==> config.mk <==
export PLATFORM = asap7
export DESIGN_NAME = ibex_bus_arbiter
export DESIGN_NICKNAME = d
export VERILOG_FILES = /design/src/rtl/ibex_bus_arbiter.sv
export SDC_FILE = /design/constraint.sdc
export NUM_CORES = 1
export LEC_CHECK = 0
export BUFFER_PORTS_ARGS = -buffer_cell BUFx2_ASAP7_75t_R
export CORE_MARGIN = 1.2
export CORE_UTILIZATION = 36
export CORNER = BC
export CTS_CLUSTER_SIZE = 10
export DETAILED_ROUTE_END_ITERATION = 16
export PLACE_DENSITY = 0.86
export SKIP_CTS_REPAIR_TIMING = 1
export SLEW_MARGIN = 10
export SYNTH_ARGS = -nofsm -noshare
export SYNTH_HDL_FRONTEND = slang
export SYNTH_SLANG_ARGS = --single-unit
==> constraint.sdc <==
# times in ps, capacitances in fF
create_clock -name clock -period 380 [get_ports clock]
set_input_delay 0 -clock clock [delete_from_list [all_inputs] [get_ports clock]]
set_output_delay 0 -clock clock [all_outputs]
set_load 0.5 [all_outputs]
==> src/rtl/ibex_bus_arbiter.sv <==
// Two-host (instruction fetch / data) to one-device arbiter using the Ibex req/gnt/rvalid protocol.
// In-order responses are steered back to the issuing host through a small ID FIFO.
module ibex_bus_arbiter #(
  parameter int ADDR_WIDTH      = 32,
  parameter int DATA_WIDTH      = 32,
  parameter int MAX_OUTSTANDING = 2,
  parameter int PRIORITY_MODE   = 0,
  localparam int BE_W           = DATA_WIDTH / 8,
  localparam int CNT_W          = $clog2(MAX_OUTSTANDING + 1)
) (
  input  logic                  clock,
  input  logic                  reset,
  input  logic                  io_instr_req_i,
  input  logic [ADDR_WIDTH-1:0] io_instr_addr_i,
  output logic                  io_instr_gnt_o,
  output logic                  io_instr_rvalid_o,
  output logic [DATA_WIDTH-1:0] io_instr_rdata_o,
  output logic                  io_instr_err_o,
  input  logic                  io_data_req_i,
  input  logic                  io_data_we_i,
  input  logic [BE_W-1:0]       io_data_be_i,
  input  logic [ADDR_WIDTH-1:0] io_data_addr_i,
  input  logic [DATA_WIDTH-1:0] io_data_wdata_i,
  output logic                  io_data_gnt_o,
  output logic                  io_data_rvalid_o,
  output logic                  io_data_err_o,
  output logic [DATA_WIDTH-1:0] io_data_rdata_o,
  output logic                  io_mem_req_o,
  output logic                  io_mem_we_o,
  output logic [BE_W-1:0]       io_mem_be_o,
  output logic [ADDR_WIDTH-1:0] io_mem_addr_o,
  output logic [DATA_WIDTH-1:0] io_mem_wdata_o,
  input  logic                  io_mem_gnt_i,
  input  logic                  io_mem_rvalid_i,
  input  logic                  io_mem_err_i,
  input  logic [DATA_WIDTH-1:0] io_mem_rdata_i,
  output logic [CNT_W-1:0]      io_outstanding_o,
  output logic                  io_spurious_o
);

  localparam int PTR_W = (MAX_OUTSTANDING > 1) ? $clog2(MAX_OUTSTANDING) : 1;
  localparam logic [CNT_W-1:0] MAX_CNT  = CNT_W'(MAX_OUTSTANDING);
  localparam logic [PTR_W-1:0] PTR_LAST = PTR_W'(MAX_OUTSTANDING - 1);
  localparam logic ID_INSTR = 1'b0;
  localparam logic ID_DATA  = 1'b1;

  logic [MAX_OUTSTANDING-1:0] r_id_fifo;
  logic [PTR_W-1:0]           r_rd_ptr;
  logic [PTR_W-1:0]           r_wr_ptr;
  logic [CNT_W-1:0]           r_count;
  logic                       r_lock_valid;
  logic                       r_lock_id;
  logic                       r_rr_last;
  logic                       r_spurious;

  logic w_sel_id;
  logic w_sel_req;
  logic w_not_full;
  logic w_grant;
  logic w_pop;
  logic w_head_id;
  logic w_fifo_empty;

  // Circular pointer advance; depth need not be a power of two.
  function automatic logic [PTR_W-1:0] ptr_next(input logic [PTR_W-1:0] ptr);
    logic [PTR_W-1:0] nxt;
    if (ptr == PTR_LAST) begin
      nxt = {PTR_W{1'b0}};
    end else begin
      nxt = ptr + PTR_W'(1);
    end
    return nxt;
  endfunction

  // Host selection: a stalled request keeps ownership until its grant.
  always_comb begin
    w_sel_id = ID_INSTR;
    if (r_lock_valid) begin
      w_sel_id = r_lock_id;
    end else if (io_data_req_i && !io_instr_req_i) begin
      w_sel_id = ID_DATA;
    end else if (io_instr_req_i && !io_data_req_i) begin
      w_sel_id = ID_INSTR;
    end else if (io_instr_req_i && io_data_req_i) begin
      if (PRIORITY_MODE == 0) begin
        w_sel_id = ID_DATA;
      end else begin
        w_sel_id = ~r_rr_last;
      end
    end else begin
      w_sel_id = ID_INSTR;
    end
  end

  // Request mux toward the device; fetches are always full-word reads.
  always_comb begin
    w_sel_req      = 1'b0;
    io_mem_we_o    = 1'b0;
    io_mem_be_o    = {BE_W{1'b1}};
    io_mem_addr_o  = io_instr_addr_i;
    io_mem_wdata_o = {DATA_WIDTH{1'b0}};
    case (w_sel_id)
      ID_DATA: begin
        w_sel_req      = io_data_req_i;
        io_mem_we_o    = io_data_we_i;
        io_mem_be_o    = io_data_be_i;
        io_mem_addr_o  = io_data_addr_i;
        io_mem_wdata_o = io_data_wdata_i;
      end
      ID_INSTR: begin
        w_sel_req      = io_instr_req_i;
        io_mem_we_o    = 1'b0;
        io_mem_be_o    = {BE_W{1'b1}};
        io_mem_addr_o  = io_instr_addr_i;
        io_mem_wdata_o = {DATA_WIDTH{1'b0}};
      end
      default: begin
        w_sel_req      = 1'b0;
        io_mem_we_o    = 1'b0;
        io_mem_be_o    = {BE_W{1'b1}};
        io_mem_addr_o  = io_instr_addr_i;
        io_mem_wdata_o = {DATA_WIDTH{1'b0}};
      end
    endcase
  end

  assign w_fifo_empty = (r_count == {CNT_W{1'b0}});
  assign w_not_full   = (r_count < MAX_CNT);
  assign w_head_id    = r_id_fifo[r_rd_ptr];

  assign io_mem_req_o = w_sel_req & w_not_full & ~reset;
  assign w_grant      = io_mem_req_o & io_mem_gnt_i;
  assign w_pop        = io_mem_rvalid_i & ~w_fifo_empty & ~reset;

  assign io_instr_gnt_o    = w_grant & (w_sel_id == ID_INSTR);
  assign io_data_gnt_o     = w_grant & (w_sel_id == ID_DATA);
  assign io_instr_rvalid_o = w_pop & (w_head_id == ID_INSTR);
  assign io_data_rvalid_o  = w_pop & (w_head_id == ID_DATA);
  assign io_instr_rdata_o  = io_mem_rdata_i;
  assign io_data_rdata_o   = io_mem_rdata_i;
  assign io_instr_err_o    = io_mem_err_i;
  assign io_data_err_o     = io_mem_err_i;
  assign io_outstanding_o  = r_count;
  assign io_spurious_o     = r_spurious;

  // ID FIFO and in-flight count; push and pop together leave the count unchanged.
  always_ff @(posedge clock) begin
    if (reset) begin
      r_id_fifo <= {MAX_OUTSTANDING{1'b0}};
      r_rd_ptr  <= {PTR_W{1'b0}};
      r_wr_ptr  <= {PTR_W{1'b0}};
      r_count   <= {CNT_W{1'b0}};
    end else begin
      if (w_grant) begin
        r_id_fifo[r_wr_ptr] <= w_sel_id;
        r_wr_ptr            <= ptr_next(r_wr_ptr);
      end
      if (w_pop) begin
        r_rd_ptr <= ptr_next(r_rd_ptr);
      end
      case ({w_grant, w_pop})
        2'b10:   r_count <= r_count + CNT_W'(1);
        2'b01:   r_count <= r_count - CNT_W'(1);
        default: r_count <= r_count;
      endcase
    end
  end

  // Ownership lock while the device stalls, plus round-robin history.
  always_ff @(posedge clock) begin
    if (reset) begin
      r_lock_valid <= 1'b0;
      r_lock_id    <= ID_INSTR;
      r_rr_last    <= ID_INSTR;
    end else begin
      if (io_mem_req_o && !io_mem_gnt_i) begin
        r_lock_valid <= 1'b1;
        r_lock_id    <= w_sel_id;
      end else if (w_grant) begin
        r_lock_valid <= 1'b0;
      end
      if (w_grant) begin
        r_rr_last <= w_sel_id;
      end
    end
  end

  // Sticky flag for a response with nothing in flight.
  always_ff @(posedge clock) begin
    if (reset) begin
      r_spurious <= 1'b0;
    end else if (io_mem_rvalid_i && w_fifo_empty) begin
      r_spurious <= 1'b1;
    end
  end

endmodule

==> asap7_excerpts/config.mk <==
# Excerpt of asap7/config.mk
# The design's config.mk overrides what is set with ?=.
export DONT_USE_CELLS          = *x1p*_ASAP7* *xp*_ASAP7*
export DONT_USE_CELLS          += SDF* ICG*
export IO_PLACER_H             ?= M4
export IO_PLACER_V             ?= M5
export MIN_ROUTING_LAYER       ?= M2
export MIN_CLK_ROUTING_LAYER   ?= M4
export MAX_ROUTING_LAYER       ?= M7
==> asap7_excerpts/tech.lef <==
# Excerpt of asap7/lef/asap7_tech_1x_201209.lef
LAYER M2
  TYPE ROUTING ;
  DIRECTION HORIZONTAL ;
  WIDTH 0.018 ;
  PITCH 0.045 0.036 ;
END M2
LAYER M3
  TYPE ROUTING ;
  DIRECTION VERTICAL ;
  PITCH 0.036 ;
  WIDTH 0.018 ;
END M3
LAYER M4
  TYPE ROUTING ;
  DIRECTION HORIZONTAL ;
  PITCH 0.048 ;
  WIDTH 0.024 ;
END M4
LAYER M5
  TYPE ROUTING ;
  DIRECTION VERTICAL ;
  PITCH 0.048 ;
  WIDTH 0.024 ;
END M5
LAYER M6
  TYPE ROUTING ;
  DIRECTION HORIZONTAL ;
  PITCH 0.064 ;
  WIDTH 0.032 ;
END M6
LAYER M7
  TYPE ROUTING ;
  DIRECTION VERTICAL ;
  PITCH 0.064 ;
  WIDTH 0.032 ;
  TYPE ROUTING ;
  DIRECTION VERTICAL ;
END M7
# Excerpt of asap7/lef/asap7sc7p5t_28_R_1x_220121a.lef
SITE asap7sc7p5t
  CLASS CORE ;
  SIZE 0.054 BY 0.270 ;
END asap7sc7p5t
==> asap7_excerpts/setRC.tcl <==
# Excerpt of asap7/setRC.tcl
# Resistance in kohm and capacitance in fF, per um of wire. Final timing uses extracted values instead.
set_layer_rc -layer M2 -resistance 4.62311E-02 -capacitance 1.84542E-01
set_layer_rc -layer M3 -resistance 3.63251E-02 -capacitance 1.53955E-01
set_layer_rc -layer M4 -resistance 2.03083E-02 -capacitance 1.89434E-01
set_layer_rc -layer M5 -resistance 1.93005E-02 -capacitance 1.71593E-01
set_layer_rc -layer M6 -resistance 1.18619E-02 -capacitance 1.76146E-01
set_layer_rc -layer M7 -resistance 1.25311E-02 -capacitance 1.47030E-01
set_wire_rc -signal -resistance 3.23151E-02 -capacitance 1.73323E-01
set_wire_rc -clock -resistance 5.13971E-02 -capacitance 1.44549E-01
==> asap7_excerpts/cells.lib <==
/* An excerpt, not the whole library; the values are those that the flow read. Cells: for some kinds
   of gate, the type with the most total area after synthesis (run 1). It also covers part of the
   worst setup path after synthesis (run 1). Delay tables are given for some arcs of that path, cut
   to the rows and columns near its slews and loads. Where several tables fit an arc's edges, the
   slowest sets its delay; tables that set no delay on this path are left out. The other tables are
   samples, cut to their first index points. All files have the units and conditions of the first.
   Other cells, attributes and tables are omitted. */
/* asap7/lib/NLDM/asap7sc7p5t_AO_RVT_FF_nldm_211120.lib.gz */
library (asap7sc7p5t_AO_RVT_FF_nldm_211120) {
  delay_model : table_lookup;
  capacitive_load_unit (1,ff);
  leakage_power_unit : "1pW";
  time_unit : "1ps";
  voltage_unit : "1V";
  nom_temperature : 0;
  nom_voltage : 0.77;
  operating_conditions (PVT_0P77V_0C) {
    process : 1;
    temperature : 0;
    voltage : 0.77;
  }
  lu_table_template (delay_template_7x7_x1) {
    variable_1 : input_net_transition;
    variable_2 : total_output_net_capacitance;
  }
  cell (AO21x1_ASAP7_75t_R) {
    area : 0.08748;
    pin (Y) {
      direction : output;
      function : "(A1 * A2) + (B)";
      timing () {
        related_pin : "A1";
        timing_sense : positive_unate;
        timing_type : combinational;
        cell_fall (delay_template_7x7_x1) {
          index_1 ("5, 10");
          index_2 ("0.72, 1.44, 2.88");
          values ( \
            "14.2571, 16.4411, 20.2241", \
            "15.7496, 17.9323, 21.7202" \
          );
        }
      }
    }
    pin (A1) {
      direction : input;
      capacitance : 0.620008;
    }
    pin (A2) {
      direction : input;
      capacitance : 0.634173;
    }
    pin (B) {
      direction : input;
      capacitance : 0.634463;
    }
  }
  cell (AO21x2_ASAP7_75t_R) {
    area : 0.10206;
    leakage_power () {
      value : 117.924;
    }
    pin (Y) {
      direction : output;
      function : "(A1 * A2) + (B)";
    }
    pin (A1) {
      direction : input;
      capacitance : 0.619635;
    }
    pin (A2) {
      direction : input;
      capacitance : 0.635558;
    }
    pin (B) {
      direction : input;
      capacitance : 0.635811;
    }
  }
}
/* asap7/lib/NLDM/asap7sc7p5t_INVBUF_RVT_FF_nldm_220122.lib.gz */
library (asap7sc7p5t_INVBUF_RVT_FF_nldm_211120) {
  lu_table_template (delay_template_7x7_x1) {
    variable_1 : input_net_transition;
    variable_2 : total_output_net_capacitance;
  }
  power_lut_template (power_template_7x7_x1) {
    variable_1 : input_transition_time;
    variable_2 : total_output_net_capacitance;
  }
  cell (BUFx2_ASAP7_75t_R) {
    area : 0.0729;
    leakage_power () {
      value : 86.9786;
    }
    pin (Y) {
      direction : output;
      function : "A";
      internal_power () {
        related_pin : "A";
        rise_power (power_template_7x7_x1) {
          index_1 ("5, 10, 20");
          index_2 ("1.44, 2.88");
          values ( \
            "0.225307, 0.235589", \
            "0.218563, 0.227516", \
            "0.212837, 0.219092" \
          );
        }
      }
    }
    pin (A) {
      direction : input;
      capacitance : 0.577042;
    }
  }
  cell (BUFx6f_ASAP7_75t_R) {
    area : 0.1458;
    pin (Y) {
      direction : output;
      function : "A";
      timing () {
        related_pin : "A";
        timing_sense : positive_unate;
        timing_type : combinational;
        cell_fall (delay_template_7x7_x1) {
          index_1 ("5, 10");
          index_2 ("2.88, 5.76, 11.52");
          values ( \
            "11.6621, 13.293, 16.0337", \
            "13.3651, 14.9841, 17.745" \
          );
        }
      }
    }
    pin (A) {
      direction : input;
      capacitance : 1.33316;
    }
  }
}
/* asap7/lib/NLDM/asap7sc7p5t_OA_RVT_FF_nldm_211120.lib.gz */
library (asap7sc7p5t_OA_RVT_FF_nldm_211120) {
  lu_table_template (delay_template_7x7_x1) {
    variable_1 : input_net_transition;
    variable_2 : total_output_net_capacitance;
  }
  cell (OA211x2_ASAP7_75t_R) {
    area : 0.11664;
    leakage_power () {
      value : 109.87;
    }
    pin (Y) {
      direction : output;
      function : "(A1 * B * C) + (A2 * B * C)";
      timing () {
        related_pin : "B";
        timing_sense : positive_unate;
        timing_type : combinational;
        when : "(A1 * A2 * C)";
        cell_fall (delay_template_7x7_x1) {
          index_1 ("5, 10, 20");
          index_2 ("1.44, 2.88, 5.76");
          values ( \
            "25.5709, 28.4498, 33.0229", \
            "27.1545, 30.0301, 34.6137", \
            "30.2822, 33.1619, 37.7473" \
          );
        }
      }
    }
    pin (A1) {
      direction : input;
      capacitance : 0.541166;
    }
    pin (A2) {
      direction : input;
      capacitance : 0.570419;
    }
    pin (B) {
      direction : input;
      capacitance : 0.437017;
    }
    pin (C) {
      direction : input;
      capacitance : 0.447261;
    }
  }
}
/* asap7/lib/NLDM/asap7sc7p5t_SIMPLE_RVT_FF_nldm_211120.lib.gz */
library (asap7sc7p5t_SIMPLE_RVT_FF_nldm_250407) {
  lu_table_template (delay_template_7x7) {
    variable_1 : input_net_transition;
    variable_2 : total_output_net_capacitance;
  }
  power_lut_template (power_template_7x7) {
    variable_1 : input_transition_time;
    variable_2 : total_output_net_capacitance;
  }
  cell (AND2x2_ASAP7_75t_R) {
    area : 0.08748;
    cell_leakage_power : 91.3895;
    leakage_power () {
      value : 91.3895;
    }
    pin (Y) {
      direction : output;
      function : "(A * B)";
      timing () {
        related_pin : "A";
        timing_sense : positive_unate;
        timing_type : combinational;
        cell_fall (delay_template_7x7) {
          index_1 ("20, 40, 80");
          index_2 ("1.44, 2.88, 5.76");
          values ( \
            "19.8157, 22.0731, 25.917", \
            "25.0816, 27.4386, 31.3662", \
            "32.54, 35.0937, 39.1746" \
          );
        }
      }
      internal_power () {
        related_pin : "B";
        rise_power (power_template_7x7) {
          index_1 ("5, 10, 20");
          index_2 ("1.44, 2.88, 5.76");
          values ( \
            "0.577474, 0.596758, 0.615319", \
            "0.568742, 0.585598, 0.606037", \
            "0.557753, 0.568179, 0.590072" \
          );
        }
      }
    }
    pin (A) {
      direction : input;
      capacitance : 0.565527;
    }
    pin (B) {
      direction : input;
      capacitance : 0.577011;
    }
  }
}
/* asap7/lib/NLDM/asap7sc7p5t_SEQ_RVT_FF_nldm_220123.lib */
library (asap7sc7p5t_SEQ_RVT_FF_nldm_220123) {
  lu_table_template (delay_template_7x7) {
    variable_1 : input_net_transition;
    variable_2 : total_output_net_capacitance;
  }
  cell (DFFHQNx1_ASAP7_75t_R) {
    area : 0.2916;
    leakage_power () {
      value : 150.698;
    }
    pin (QN) {
      direction : output;
      function : "IQN";
      timing () {
        related_pin : "CLK";
        timing_sense : non_unate;
        timing_type : rising_edge;
        cell_fall (delay_template_7x7) {
          index_1 ("5, 10");
          index_2 ("2.88, 5.76, 11.52");
          values ( \
            "41.5655, 50.4255, 65.2031", \
            "43.095, 51.954, 66.7169" \
          );
        }
      }
    }
    pin (CLK) {
      direction : input;
      capacitance : 0.52201;
    }
    pin (D) {
      direction : input;
      capacitance : 0.62135;
    }
    ff (IQN,IQNN) {
      clocked_on : "CLK";
      next_state : "!D";
    }
  }
}
==> The excerpt's cells in the synthesized netlist (run 1) <==
{ "synth_cell_usage": {"columns": ["cell_type", "n", "total_area_um2"], "rows": [
  ["BUFx2", 71, 5.176],
  ["AND2x2", 44, 3.849],
  ["DFFHQNx1", 9, 2.624],
  ["AO21x2", 25, 2.552],
  ["AO21x1", 13, 1.137],
  ["OA211x2", 5, 0.583],
  ["BUFx6f", 1, 0.146],
  ["other types (20)", 78, 9.171],
  ["all cells", 246, 25.238]
]} }

==> Worst setup path after synthesis (run 1), arc by arc <==
No wires, ideal clock.
{ "synth_path_start": {"path_kind": "register -> register", "launch_clk_at_ps": 0.0} }
{ "synth_arcs": {"columns": ["cell_type", "pins", "edge_in_out", "input_transition_ps", "fanout", "load_fF", "arc_delay_ps", "t_out_ps"], "rows": [
  ["DFFHQNx1", "CLK->QN", "rise->fall", 0.0, 5, 3.70, 42.6, 42.6],
  ["AND2x2", "A->Y", "fall->fall", 28.6, 1, 0.90, 21.2, 63.8],
  ["AO211x2", "B->Y", "fall->fall", 6.6, 2, 1.93, 18.1, 81.9],
  ["BUFx6f", "A->Y", "fall->fall", 9.7, 10, 7.44, 15.7, 97.6],
  ["AO21x1", "A1->Y", "fall->fall", 9.7, 1, 0.43, 14.8, 112.4],
  ["OA211x2", "B->Y", "fall->fall", 5.9, 1, 0.62, 24.2, 136.6]
]} }
{ "synth_path_end": {"arrival_time_ps": 136.6, "t_required_ps": 369.9, "setup_slack_ps": 233.3} }

==> load_flow_metrics.sql, run 1 <==
INSERT INTO impl_metrics (metric_group, metric, value, unit) VALUES
('run_status', 'outcome', 'finished, final reports clean', ''),
('job', 'max-cap-violations', '0', ''),
('clock_tree', 'clk_root_buffer_cell', 'BUFx2', ''),
('clock_tree', 'insertion_delay', '28', 'ps'),
('timing', 'fin_tns_setup', '0', 'ps'),
('synth', 'post_synth_instance_area', '25.2', 'sq um'),
('timing', 'fin_skew', '1.67', 'ps'),
('floorplanning', 'floorplan.rows', '30', ''),
('cells_and_area', 'n_antenna_cell', '0', ''),
('floorplanning', 'die_area', '116', 'sq um'),
('drt', 'drt.antenna.violating_nets', '0', ''),
('drt', 'm3_routed_length', '290', 'um'),
('drt', 'vias', '2411', ''),
('drt', 'route.layer.m2.wl', '229', 'um'),
('timing', 'final-max-slew-violation-count', '0', ''),
('critical_path', 'cp_max_fo', '35', ''),
('floorplanning', 'core', '67.4', 'sq um'),
('clock_tree', 'clk_pin_slew_worst_paths', '14', 'ps'),
('timing', 'hold_viol_final', '0', ''),
('clock_tree', 'tritoncts.num_buffers', '3', ''),
('min_path', 'min-delay-path-class', 'input port to primary output', ''),
('cells_and_area', 'area.growth.synth_to_final', '35.6', '%'),
('floorplanning', 'fp.dieW', '10.8', 'um'),
('drt', 'dr.pass1.iters', '4', ''),
('drt', 'post-route-drc-count', '0', ''),
('placement', 'dp_hpwl', '687', 'um'),
('cells_and_area', 'final_area', '34.2', 'sq um'),
('floorplanning', 'die_height', '10.8', 'um'),
('synth', 'yosysSeqAreaShare', '10.4', '%'),
('drt', 'detailroute.wirelength.m4', '147', 'um'),
('critical_path', 'crit_path_arrival_time', '264', 'ps'),
('timing', 'timing.max_slew.rel_slack', '51.0', '%'),
('drt', 'drt_iter0_drc', '11', ''),
('timing', 'worst_slew_pin_slew', '157', 'ps'),
('placement', 'globalplace.congestion', '0.568', ''),
('cells_and_area', 'layout.nets', '498', ''),
('drt', 'topRoutingLayerUsed', 'M6', ''),
('timing', 'final_critical_path_setup_slack', '116', 'ps'),
('cells_and_area', 'post_route_cells_drive_above_1_share', '85.7', '%'),
('critical_path', 'path_class', 'flip-flop to primary output', ''),
('power_and_ir_drop', 'peakVddDrop', '1190', 'uV'),
('timing', 'fin_crit_sh', '69.4', '%'),
('drt', 'route.detailed.vias_per_inst', '5.78', ''),
('synth', 'synthesis.nets', '386', ''),
('critical_path', 'timing.critical_path.required', '380', 'ps'),
('critical_path', 'timing.critical_path.to_type', 'primary output', ''),
('power_and_ir_drop', 'p_leak', '24.7', 'nW'),
('timing', 'setup-violations-final', '0', ''),
('timing', 'maxClockFrequency', '3.79', 'GHz'),
('grt', 'largest_net_degree_at_the_start_of_global_routing', '38', ''),
('timing', 'grt_setup_unrepaired', 'no', ''),
('grt', 'grt_overflow_total', '0', ''),
('placement', 'placed_cells_incl_taps', '411', ''),
('clock_tree', 'cts_tree', 'built', ''),
('floorplanning', 'start_util', '37.5', '%'),
('power_and_ir_drop', 'power_density', '5790', 'nW/um^2'),
('placement', 'port_buffers', '183', ''),
('grt', 'grt_pass1_wl', '1120', 'um'),
('cells_and_area', 'nFillCells', '348', ''),
('synth', 'synth.avg_cell_area', '0.103', 'sq um'),
('synth', 'synth.yosys.warnings', '1', ''),
('clock_tree', 'maximum_clock_path_buffer_count', '2', ''),
('synth', 'post_synth_inst_count', '246', ''),
('grt', 'grt_usage', '7.46', '%'),
('synth', 'synth.distinct_cells', '27', ''),
('timing', 'period_needed', '264', 'ps'),
('placement', 'pre_cts_slack', '155', 'ps'),
('drt', 'detail_route.wirelength', '776', 'um'),
('grt', 'grt_pass1_vias', '2357', ''),
('clock_tree', 'clkSinkCount', '9', ''),
('synth', 'ys_ff_latch', '9', ''),
('drt', 'detail_route.wl_per_cell', '1.86', 'um'),
('floorplanning', 'design.portCount', '283', ''),
('placement', 'placed_standard_cell_area', '33.8', 'sq um'),
('cells_and_area', 'finalNonFillerCells', '417', ''),
('clock_tree', 'cts_h_tree_depth', '1', ''),
('critical_path', 'startpoint_type_of_the_worst_setup_path', 'flip-flop', '');
## through the flow
stage / total power, mW / utilization [%] / hold slack, ps
2_1_floorplan: 0.136 / - / -3.68
3_3_place_gp: 0.171 / 50.2 / 0.0152
3_5_place_dp: 0.173 / 50.2 / 0.0152
4_1_cts: 0.199 / 50.6 / -17.6
5_1_grt: 0.206 / 50.8 / 0.0193
6_report: 0.198 / 50.8 / 0.0124
## sequential cells by signal (all words and copies together), names as in the netlist
| name | cells |
|---|---|
| r_rd_ptr | 1 |
| io_outstanding_o | 2 |
| r_lock_id | 1 |
| r_lock_valid | 1 |
| r_wr_ptr | 1 |
| r_id_fifo | 2 |
| io_spurious_o | 1 |
## cells by family (layout without fill, tap and decap cells)
| family | after synthesis | in the layout | share of synthesized area [%] |
|---|---|---|---|
| simple gates | 95 | 95 | 40.1 |
| xor+xnor | 1 | 1 | 0.635 |
| compound gates | 50 | 50 | 20.4 |
| buf+inv | 91 | 202 | 28.5 |
| flops | 9 | 9 | 10.4 |
## cells in the final DEF (no fill, tap or decap)
cell type	synthesis	routed
DFFHQNx1	9	9
AO211x2	1	1
AND2x4	25	25
NAND2x1	5	5
AND5x1	3	3
OA21x2	4	4
BUFx2	71	189
INVx1	10	10
OR2x6	1	1
AND2x2	44	44
AND3x2	1	1
OR5x1	1	1
OA211x2	5	5
NAND2x2	1	1
AND4x2	2	2
AO21x2	25	25
OR2x2	4	4
INVx2	2	2
AND3x1	4	4
OR4x1	1	1
AO21x1	13	13
XNOR2x2	1	1
NOR2x1	3	3
BUFx3	3	1
OAI21x1	2	2
## where the power goes
| group | total (mW) | internal [mW] | switching, mW |
|---|---|---|---|
| registers | 0.0411 | 0.0386 | 0.00245 |
| logic | 0.130 | 0.0864 | 0.0438 |
| clock network | 0.0267 | 0.0139 | 0.0128 |
| total | 0.198 | 0.139 | 0.0590 |
## cell usage after synthesis (all sizes together)
library cell	instances	share of area, %
XNOR2	1	0.64
OR2	5	2.1
INV	12	2.2
NAND2	6	2.3
OA211	5	2.3
DFFHQN	9	10
AND3	5	1.8
AND4	2	0.92
OR4	1	0.40
AO21	38	15
AO211	1	0.92
OA21	4	1.6
OAI21	2	0.92
AND2	69	30
AND5	3	1.4
BUF	79	26
OR5	1	0.46
NOR2	3	1.0
## final timing paths
path | start | endpoint | slack, ps | cells after the start
setup / recovery | r_lock_valid | io_mem_addr_o[0] | 116 | 5
hold / removal | io_mem_rdata_i[25] | io_data_rdata_o[25] | 0.01 | 0
setup reg to reg | r_lock_valid | r_id_fifo[0] | 205 | 2
hold reg to reg | io_spurious_o | io_spurious_o | 47 | 2
## critical path, stage by stage, from the launching register on
cell and delay [ps]:
DFFHQNx1 55, NAND2x2 19, OAI21x1 51, BUFx3 51, AO21x2 27, BUFx2 13
## layer usage
metal | vias to the layer above | global-route usage, %
M6 | 0 | 1.24
M2 | 1051 | 14.1
M5 | 36 | 5.14
M7 | - | 0
M1 | 947 | -
M3 | 224 | 12.5
M4 | 153 | 4.67
## cell type report
| class | instances | area [sq um] | share of cell area, % |
|---|---|---|---|
| multi-input cells | 146 | 15.4 | 45.1 |
| repair buffers | 186 | 13.6 | 39.7 |
| flip-flops and latches | 9 | 2.62 | 7.67 |
| well taps | 60 | 1.75 | 5.11 |
| inverters | 12 | 0.554 | 1.62 |
| clock buffers | 4 | 0.292 | 0.852 |
Power figures use the tool's default switching activity.
==> run 2: changes to the inputs <==
CORE_UTILIZATION = 30   (was 36)
PLACE_DENSITY = 0.77   (was 0.86)
clock period = 230 ps   (was 380 ps; I/O delays follow)
==> run 2 against run 1 <==
Clock skew shrank 0.19 ps; non-clock buffer count grew 2; sequential cell count is the same; register-to-register slack lost 130 ps; critical path type unchanged; die area grew 15%; final cell count grew 1.9%; routed wire length grew 1.7%; clock power grew 67%; global-route usage shrank 0.88 points; combinational power grew 65%; largest power group unchanged; worst hold slack is essentially flat.
==> load_flow_metrics.sql, run 2 (synthesized netlist as in run 1, its figures left out) <==
INSERT INTO impl_metrics (metric_group, metric, value, unit) VALUES
('run_status', 'outcome', 'finished, final reports clean', ''),
('drt', 'detail_route.wirelength', '789', 'um'),
('timing', 'grt_setup_unrepaired', 'no', ''),
('power_and_ir_drop', 'p_leak', '24.9', 'nW'),
('clock_tree', 'clk_root_buffer_cell', 'BUFx2', ''),
('clock_tree', 'insertion_delay', '29', 'ps'),
('drt', 'vias', '2432', ''),
('drt', 'post-route-drc-count', '0', ''),
('floorplanning', 'die_area', '134', 'sq um'),
('floorplanning', 'fp.dieW', '11.6', 'um'),
('cells_and_area', 'n_antenna_cell', '0', ''),
('grt', 'm2_usage', '12.5', '%'),
('critical_path', 'timing.critical_path.to_type', 'primary output', ''),
('cells_and_area', 'layout_commonest_cell', 'BUFx2', ''),
('floorplanning', 'core', '81.3', 'sq um'),
('cells_and_area', 'layout.core_utilization', '42.6', '%'),
('critical_path', 'startpoint_type_of_the_worst_setup_path', 'flip-flop', ''),
('placement', 'port_buffers', '183', ''),
('clock_tree', 'cts_tree', 'built', ''),
('placement', 'placed_cells_incl_taps', '419', ''),
('min_path', 'min-delay-path-class', 'input port to primary output', ''),
('grt', 'globalRoute.busiestLayer', 'M2', ''),
('cells_and_area', 'finalNonFillerCells', '425', ''),
('critical_path', 'critical_path.slowest_cell', 'DFFHQNx1', ''),
('critical_path', 'timing.critical_path.max_delay_family', 'flip-flops', ''),
('grt', 'grt.m3_usage', '11.6', '%'),
('critical_path', 'worstPathCellList', 'NAND2x2, OA21x2, BUFx6f, AND2x2, AO21x1, BUFx2', ''),
('drt', 'drt.antenna.violating_nets', '0', ''),
('drt', 'dr.pass1.iters', '2', ''),
('critical_path', 'cp_max_fo', '28', ''),
('power_and_ir_drop', 'power_density', '9450', 'nW/um^2'),
('floorplanning', 'floorplan.rows', '33', ''),
('drt', 'route.detailed.vias_per_inst', '5.72', ''),
('timing', 'maxClockFrequency', '4.70', 'GHz'),
('timing', 'period_needed', '213', 'ps'),
('clock_tree', 'clkSinkCount', '9', ''),
('floorplanning', 'start_util', '31.0', '%'),
('placement', 'globalplace.congestion', '0.538', ''),
('timing', 'worst_slew_pin_slew', '72.9', 'ps'),
('placement', 'pre_cts_slack', '48.9', 'ps'),
('timing', 'fin_crit_sh', '92.5', '%'),
('timing', 'setup-violations-final', '0', ''),
('clock_tree', 'tritoncts.num_buffers', '3', ''),
('cells_and_area', 'nFillCells', '423', ''),
('floorplanning', 'design.portCount', '283', ''),
('cells_and_area', 'most-common-layout-cells', '189 x BUFx2, 44 x AND2x2, 25 x AND2x4, 25 x AO21x2, 13 x AO21x1', ''),
('timing', 'final_critical_path_setup_slack', '17.2', 'ps'),
('grt', 'grt_pass1_vias', '2392', ''),
('job', 'max-cap-violations', '0', ''),
('timing', 'final-max-slew-violation-count', '0', ''),
('power_and_ir_drop', 'peakVddDrop', '1520', 'uV'),
('grt', 'm4_usage', '3.93', '%'),
('timing', 'fin_hold_ws', '0.0154', 'ps'),
('critical_path', 'crit_path_arrival_time', '213', 'ps'),
('placement', 'dp_hpwl', '699', 'um'),
('timing', 'fin_skew', '1.48', 'ps'),
('critical_path', 'timing.critical_path.required', '230', 'ps'),
('cells_and_area', 'layout.nets', '500', ''),
('grt', 'grt_overflow_total', '0', ''),
('cells_and_area', 'post_route_cells_drive_above_1_share', '85.8', '%'),
('drt', 'drt_iter0_drc', '39', ''),
('grt', 'grt_usage', '6.59', '%'),
('critical_path', 'cp_num_buf_inv', '2', ''),
('critical_path', 'path_class', 'flip-flop to primary output', ''),
('clock_tree', 'clk_pin_slew_worst_paths', '14', 'ps'),
('critical_path', 'timing.reg2reg.setup_slack', '76', 'ps'),
('clock_tree', 'maximum_clock_path_buffer_count', '2', ''),
('timing', 'hold_viol_final', '0', ''),
('timing', 'timing.max_slew.rel_slack', '77.2', '%'),
('drt', 'detail_route.wl_per_cell', '1.86', 'um'),
('cells_and_area', 'area.growth.synth_to_final', '37.2', '%'),
('grt', 'largest_net_degree_at_the_start_of_global_routing', '37', ''),
('grt', 'grt_pass1_wl', '1180', 'um'),
('critical_path', 'critPathMaxStageDelay', '55', 'ps'),
('clock_tree', 'cts_h_tree_depth', '1', ''),
('floorplanning', 'die_height', '11.6', 'um'),
('timing', 'fin_tns_setup', '0', 'ps');
-- run 2: changes by cell type in the layout (fill, tap and decap cells not counted) --
cell and delta:
BUFx3 +1, BUFx6f +1
-- run 2: where the power goes --
part | leakage, nW | internal (mW) | switching [mW]
combinational | 23.2 | 0.142 | 0.0731
sequential | 1.46 | 0.0638 | 0.00410
clock | 0.174 | 0.0230 | 0.0214
-- run 2: per-layer routing --
metal	up-vias	wire, um
M5	25	92
M1	951	-
M2	1086	254
M6	0	4
M4	158	121
M3	212	317
M7	-	0
-- run 2: final timing paths --
kind	to	startpoint	cells past startpoint
worst max-delay path	io_mem_addr_o[8]	r_lock_valid	6
worst min-delay path	io_data_rdata_o[26]	io_mem_rdata_i[26]	0
worst max register to register	r_lock_valid	r_lock_id	4
worst min register to register	io_spurious_o	io_spurious_o	2
-- run 2: per-stage QoR --
| step | total power [mW] | cell area [sq um] |
|---|---|---|
| floorplan | 0.224 | 25.2 |
| global placement | 0.284 | 34.2 |
| detailed placement | 0.286 | 34.2 |
| CTS | 0.329 | 34.5 |
| global route | 0.339 | 34.6 |
| finish | 0.327 | 34.6 |
-- run 2: layout make-up --
cell class / count / area [sq um] / area share [%]
Timing Repair Buffer: 188 / 13.8 / 39.9
Tap cell: 66 / 1.92 / 5.56
Sequential cell: 9 / 2.62 / 7.58
Clock buffer: 4 / 0.292 / 0.842
Multi-Input combinational cell: 146 / 15.4 / 44.5
Inverter: 12 / 0.554 / 1.60
==> run 3: changes to the inputs <==
CORE_UTILIZATION = 33   (was 30)
PLACE_DENSITY = 0.8   (was 0.77)
clock period = 265 ps   (was 230 ps; I/O delays follow)
==> run 3 against run 2 <==
Combinational power is 13% lower; design area barely moved; die area shrank 7.2%; sequential power shrank 13%; highest routed layer unchanged.
==> load_flow_metrics.sql, run 3 (synthesized netlist as in run 1, its figures left out) <==
INSERT INTO impl_metrics (metric_group, metric, value, unit) VALUES
('clock_tree', 'tritoncts.num_buffers', '3', ''),
('timing', 'setup-violations-final', '0', ''),
('critical_path', 'critical_path.slowest_cell', 'DFFHQNx1', ''),
('placement', 'port_buffers', '183', ''),
('clock_tree', 'maximum_clock_path_buffer_count', '2', ''),
('clock_tree', 'clkSinkCount', '9', ''),
('grt', 'largest_net_degree_at_the_start_of_global_routing', '39', ''),
('critical_path', 'path_class', 'flip-flop to primary output', ''),
('timing', 'period_needed', '205', 'ps'),
('drt', 'detail_route.wirelength', '800', 'um'),
('cells_and_area', 'most-common-layout-cells', '189 x BUFx2, 44 x AND2x2, 25 x AND2x4, 25 x AO21x2, 13 x AO21x1', ''),
('power_and_ir_drop', 'power.switching_fraction', '30.2', '%'),
('cells_and_area', 'post_route_cells_drive_above_1_share', '85.8', '%'),
('floorplanning', 'die_area', '124', 'sq um'),
('grt', 'grt_usage', '7.35', '%'),
('cells_and_area', 'layout_commonest_cell', 'BUFx2', ''),
('cells_and_area', 'multi_input_combinational_cell_area', '15.4', 'sq um'),
('timing', 'grt_setup_unrepaired', 'no', ''),
('floorplanning', 'fp.dieW', '11.1', 'um'),
('clock_tree', 'cts_h_tree_depth', '1', ''),
('min_path', 'min-delay-path-class', 'input port to primary output', ''),
('floorplanning', 'core', '72.8', 'sq um'),
('clock_tree', 'clk_root_buffer_cell', 'BUFx2', ''),
('placement', 'dp_hpwl', '719', 'um'),
('timing', 'timing.max_slew.rel_slack', '74.3', '%'),
('cells_and_area', 'n_antenna_cell', '0', ''),
('critical_path', 'startpoint_type_of_the_worst_setup_path', 'flip-flop', ''),
('timing', 'fin_skew', '1.34', 'ps'),
('critical_path', 'timing.critical_path.to_type', 'primary output', ''),
('timing', 'fin_tns_setup', '0', 'ps'),
('floorplanning', 'design.portCount', '283', ''),
('floorplanning', 'die_height', '11.1', 'um'),
('power_and_ir_drop', 'seqPwrFrac', '20.6', '%'),
('critical_path', 'timing.critical_path.max_delay_family', 'flip-flops', ''),
('drt', 'route.detailed.vias_per_inst', '5.86', ''),
('timing', 'maxClockFrequency', '4.88', 'GHz'),
('cells_and_area', 'layout.nets', '501', ''),
('drt', 'vias', '2474', ''),
('drt', 'dr.pass1.iters', '2', ''),
('drt', 'post-route-drc-count', '0', ''),
('floorplanning', 'start_util', '34.7', '%'),
('clock_tree', 'clk_pin_slew_worst_paths', '14', 'ps'),
('power_and_ir_drop', 'p_leak', '24.9', 'nW'),
('power_and_ir_drop', 'total_switching_power', '86.1', 'uW'),
('critical_path', 'critPathMaxStageDelay', '54', 'ps'),
('power_and_ir_drop', 'clock_power_share', '13.8', '%'),
('drt', 'm3_routed_length', '303', 'um'),
('critical_path', 'cp_num_buf_inv', '2', ''),
('timing', 'final-max-slew-violation-count', '0', ''),
('drt', 'drt.antenna.violating_nets', '0', ''),
('grt', 'grt_pass1_vias', '2423', ''),
('timing', 'hold_viol_final', '0', ''),
('power_and_ir_drop', 'peakVddDrop', '1430', 'uV'),
('cells_and_area', 'area.growth.synth_to_final', '37.1', '%'),
('cells_and_area', 'nFillCells', '373', ''),
('job', 'max-cap-violations', '0', ''),
('critical_path', 'crit_path_arrival_time', '205', 'ps'),
('critical_path', 'cp_max_fo', '11', ''),
('floorplanning', 'floorplan.rows', '31', ''),
('critical_path', 'timing.critical_path.required', '265', 'ps'),
('power_and_ir_drop', 'total_power', '285', 'uW'),
('placement', 'globalplace.congestion', '0.539', ''),
('grt', 'grt_overflow_total', '0', ''),
('power_and_ir_drop', 'gate_power_share', '65.6', '%'),
('drt', 'detailroute.wirelength.m4', '130', 'um'),
('power_and_ir_drop', 'internal_power', '199', 'uW'),
('power_and_ir_drop', 'power_density', '8230', 'nW/um^2'),
('drt', 'detail_route.wl_per_cell', '1.90', 'um'),
('timing', 'fin_crit_sh', '77.4', '%'),
('drt', 'drt_iter0_drc', '12', ''),
('run_status', 'outcome', 'finished, final reports clean', ''),
('clock_tree', 'cts_tree', 'built', ''),
('cells_and_area', 'regArea', '2.62', 'sq um'),
('timing', 'worst_slew_pin_slew', '82.2', 'ps'),
('drt', 'route.layer.m2.wl', '256', 'um'),
('critical_path', 'worstPathCellList', 'NAND2x2, OA21x2, BUFx3, AND2x2, AO21x1, BUFx2', ''),
('grt', 'grt_pass1_wl', '1190', 'um'),
('clock_tree', 'insertion_delay', '29', 'ps');
==> run 3: cell count changes in the layout (fill, tap and decap cells not counted) <==
cell   delta
BUFx3     +1
==> run 3: final timing paths <==
check | start | end | slack (ps) | cells past startpoint
worst max register to register | r_lock_id | r_lock_valid | 113 | 4
worst min-delay path | io_mem_rdata_i[15] | io_instr_rdata_o[15] | 0.02 | 0
worst min register to register | io_spurious_o | io_spurious_o | 47 | 2
worst max-delay path | r_lock_valid | io_mem_addr_o[10] | 60 | 6
==> run 3: metal layers <==
| metal | vias up | GRT usage, % | share of wire (%) |
|---|---|---|---|
| M1 | 953 | - | - |
| M2 | 1114 | 13.7 | 32 |
| M3 | 215 | 12.4 | 38 |
| M4 | 156 | 4.87 | 16 |
| M5 | 36 | 5.11 | 13 |
| M6 | 0 | 0.883 | 0.88 |
| M7 | - | 0 | 0 |
==> run 3: power by group through the flow <==
stage	logic [mW]	clock network [mW]	registers (mW)
6_report	0.187	0.0392	0.0588
5_1_grt	0.196	0.0412	0.0590
4_1_cts	0.188	0.0391	0.0588
3_5_place_dp	0.188	0	0.0604
3_3_place_gp	0.187	0	0.0604
2_1_floorplan	0.135	0	0.0601
==> run 3: worst register-to-register path, delay by kind of cell (launching register included) <==
family	cells	stage delay, ps
compound gates	2	48
simple gates	2	49
flops	1	49
==> run 3: layout make-up <==
type | instances | share of cell area, %
clock buffer | 4 | 0.843
tap | 62 | 5.23
inverter | 12 | 1.60
timing repair buffer | 189 | 40.2
multi-input combinational | 146 | 44.6
sequential | 9 | 7.59
==> run 3: metrics by stage <==
step	util, %	cell area (sq um)	setup WS [ps]	std cells	hold WS (ps)
6_report	47.5	34.6	59.9	422	0.0155
5_1_grt	47.5	34.6	51.1	422	0.0185
4_1_cts	47.3	34.5	59.1	420	-17.9
3_5_place_dp	46.9	34.2	92.0	416	0.0152
3_3_place_gp	46.9	34.2	93.9	416	0.0152
2_1_floorplan	-	25.2	118	246	-3.68
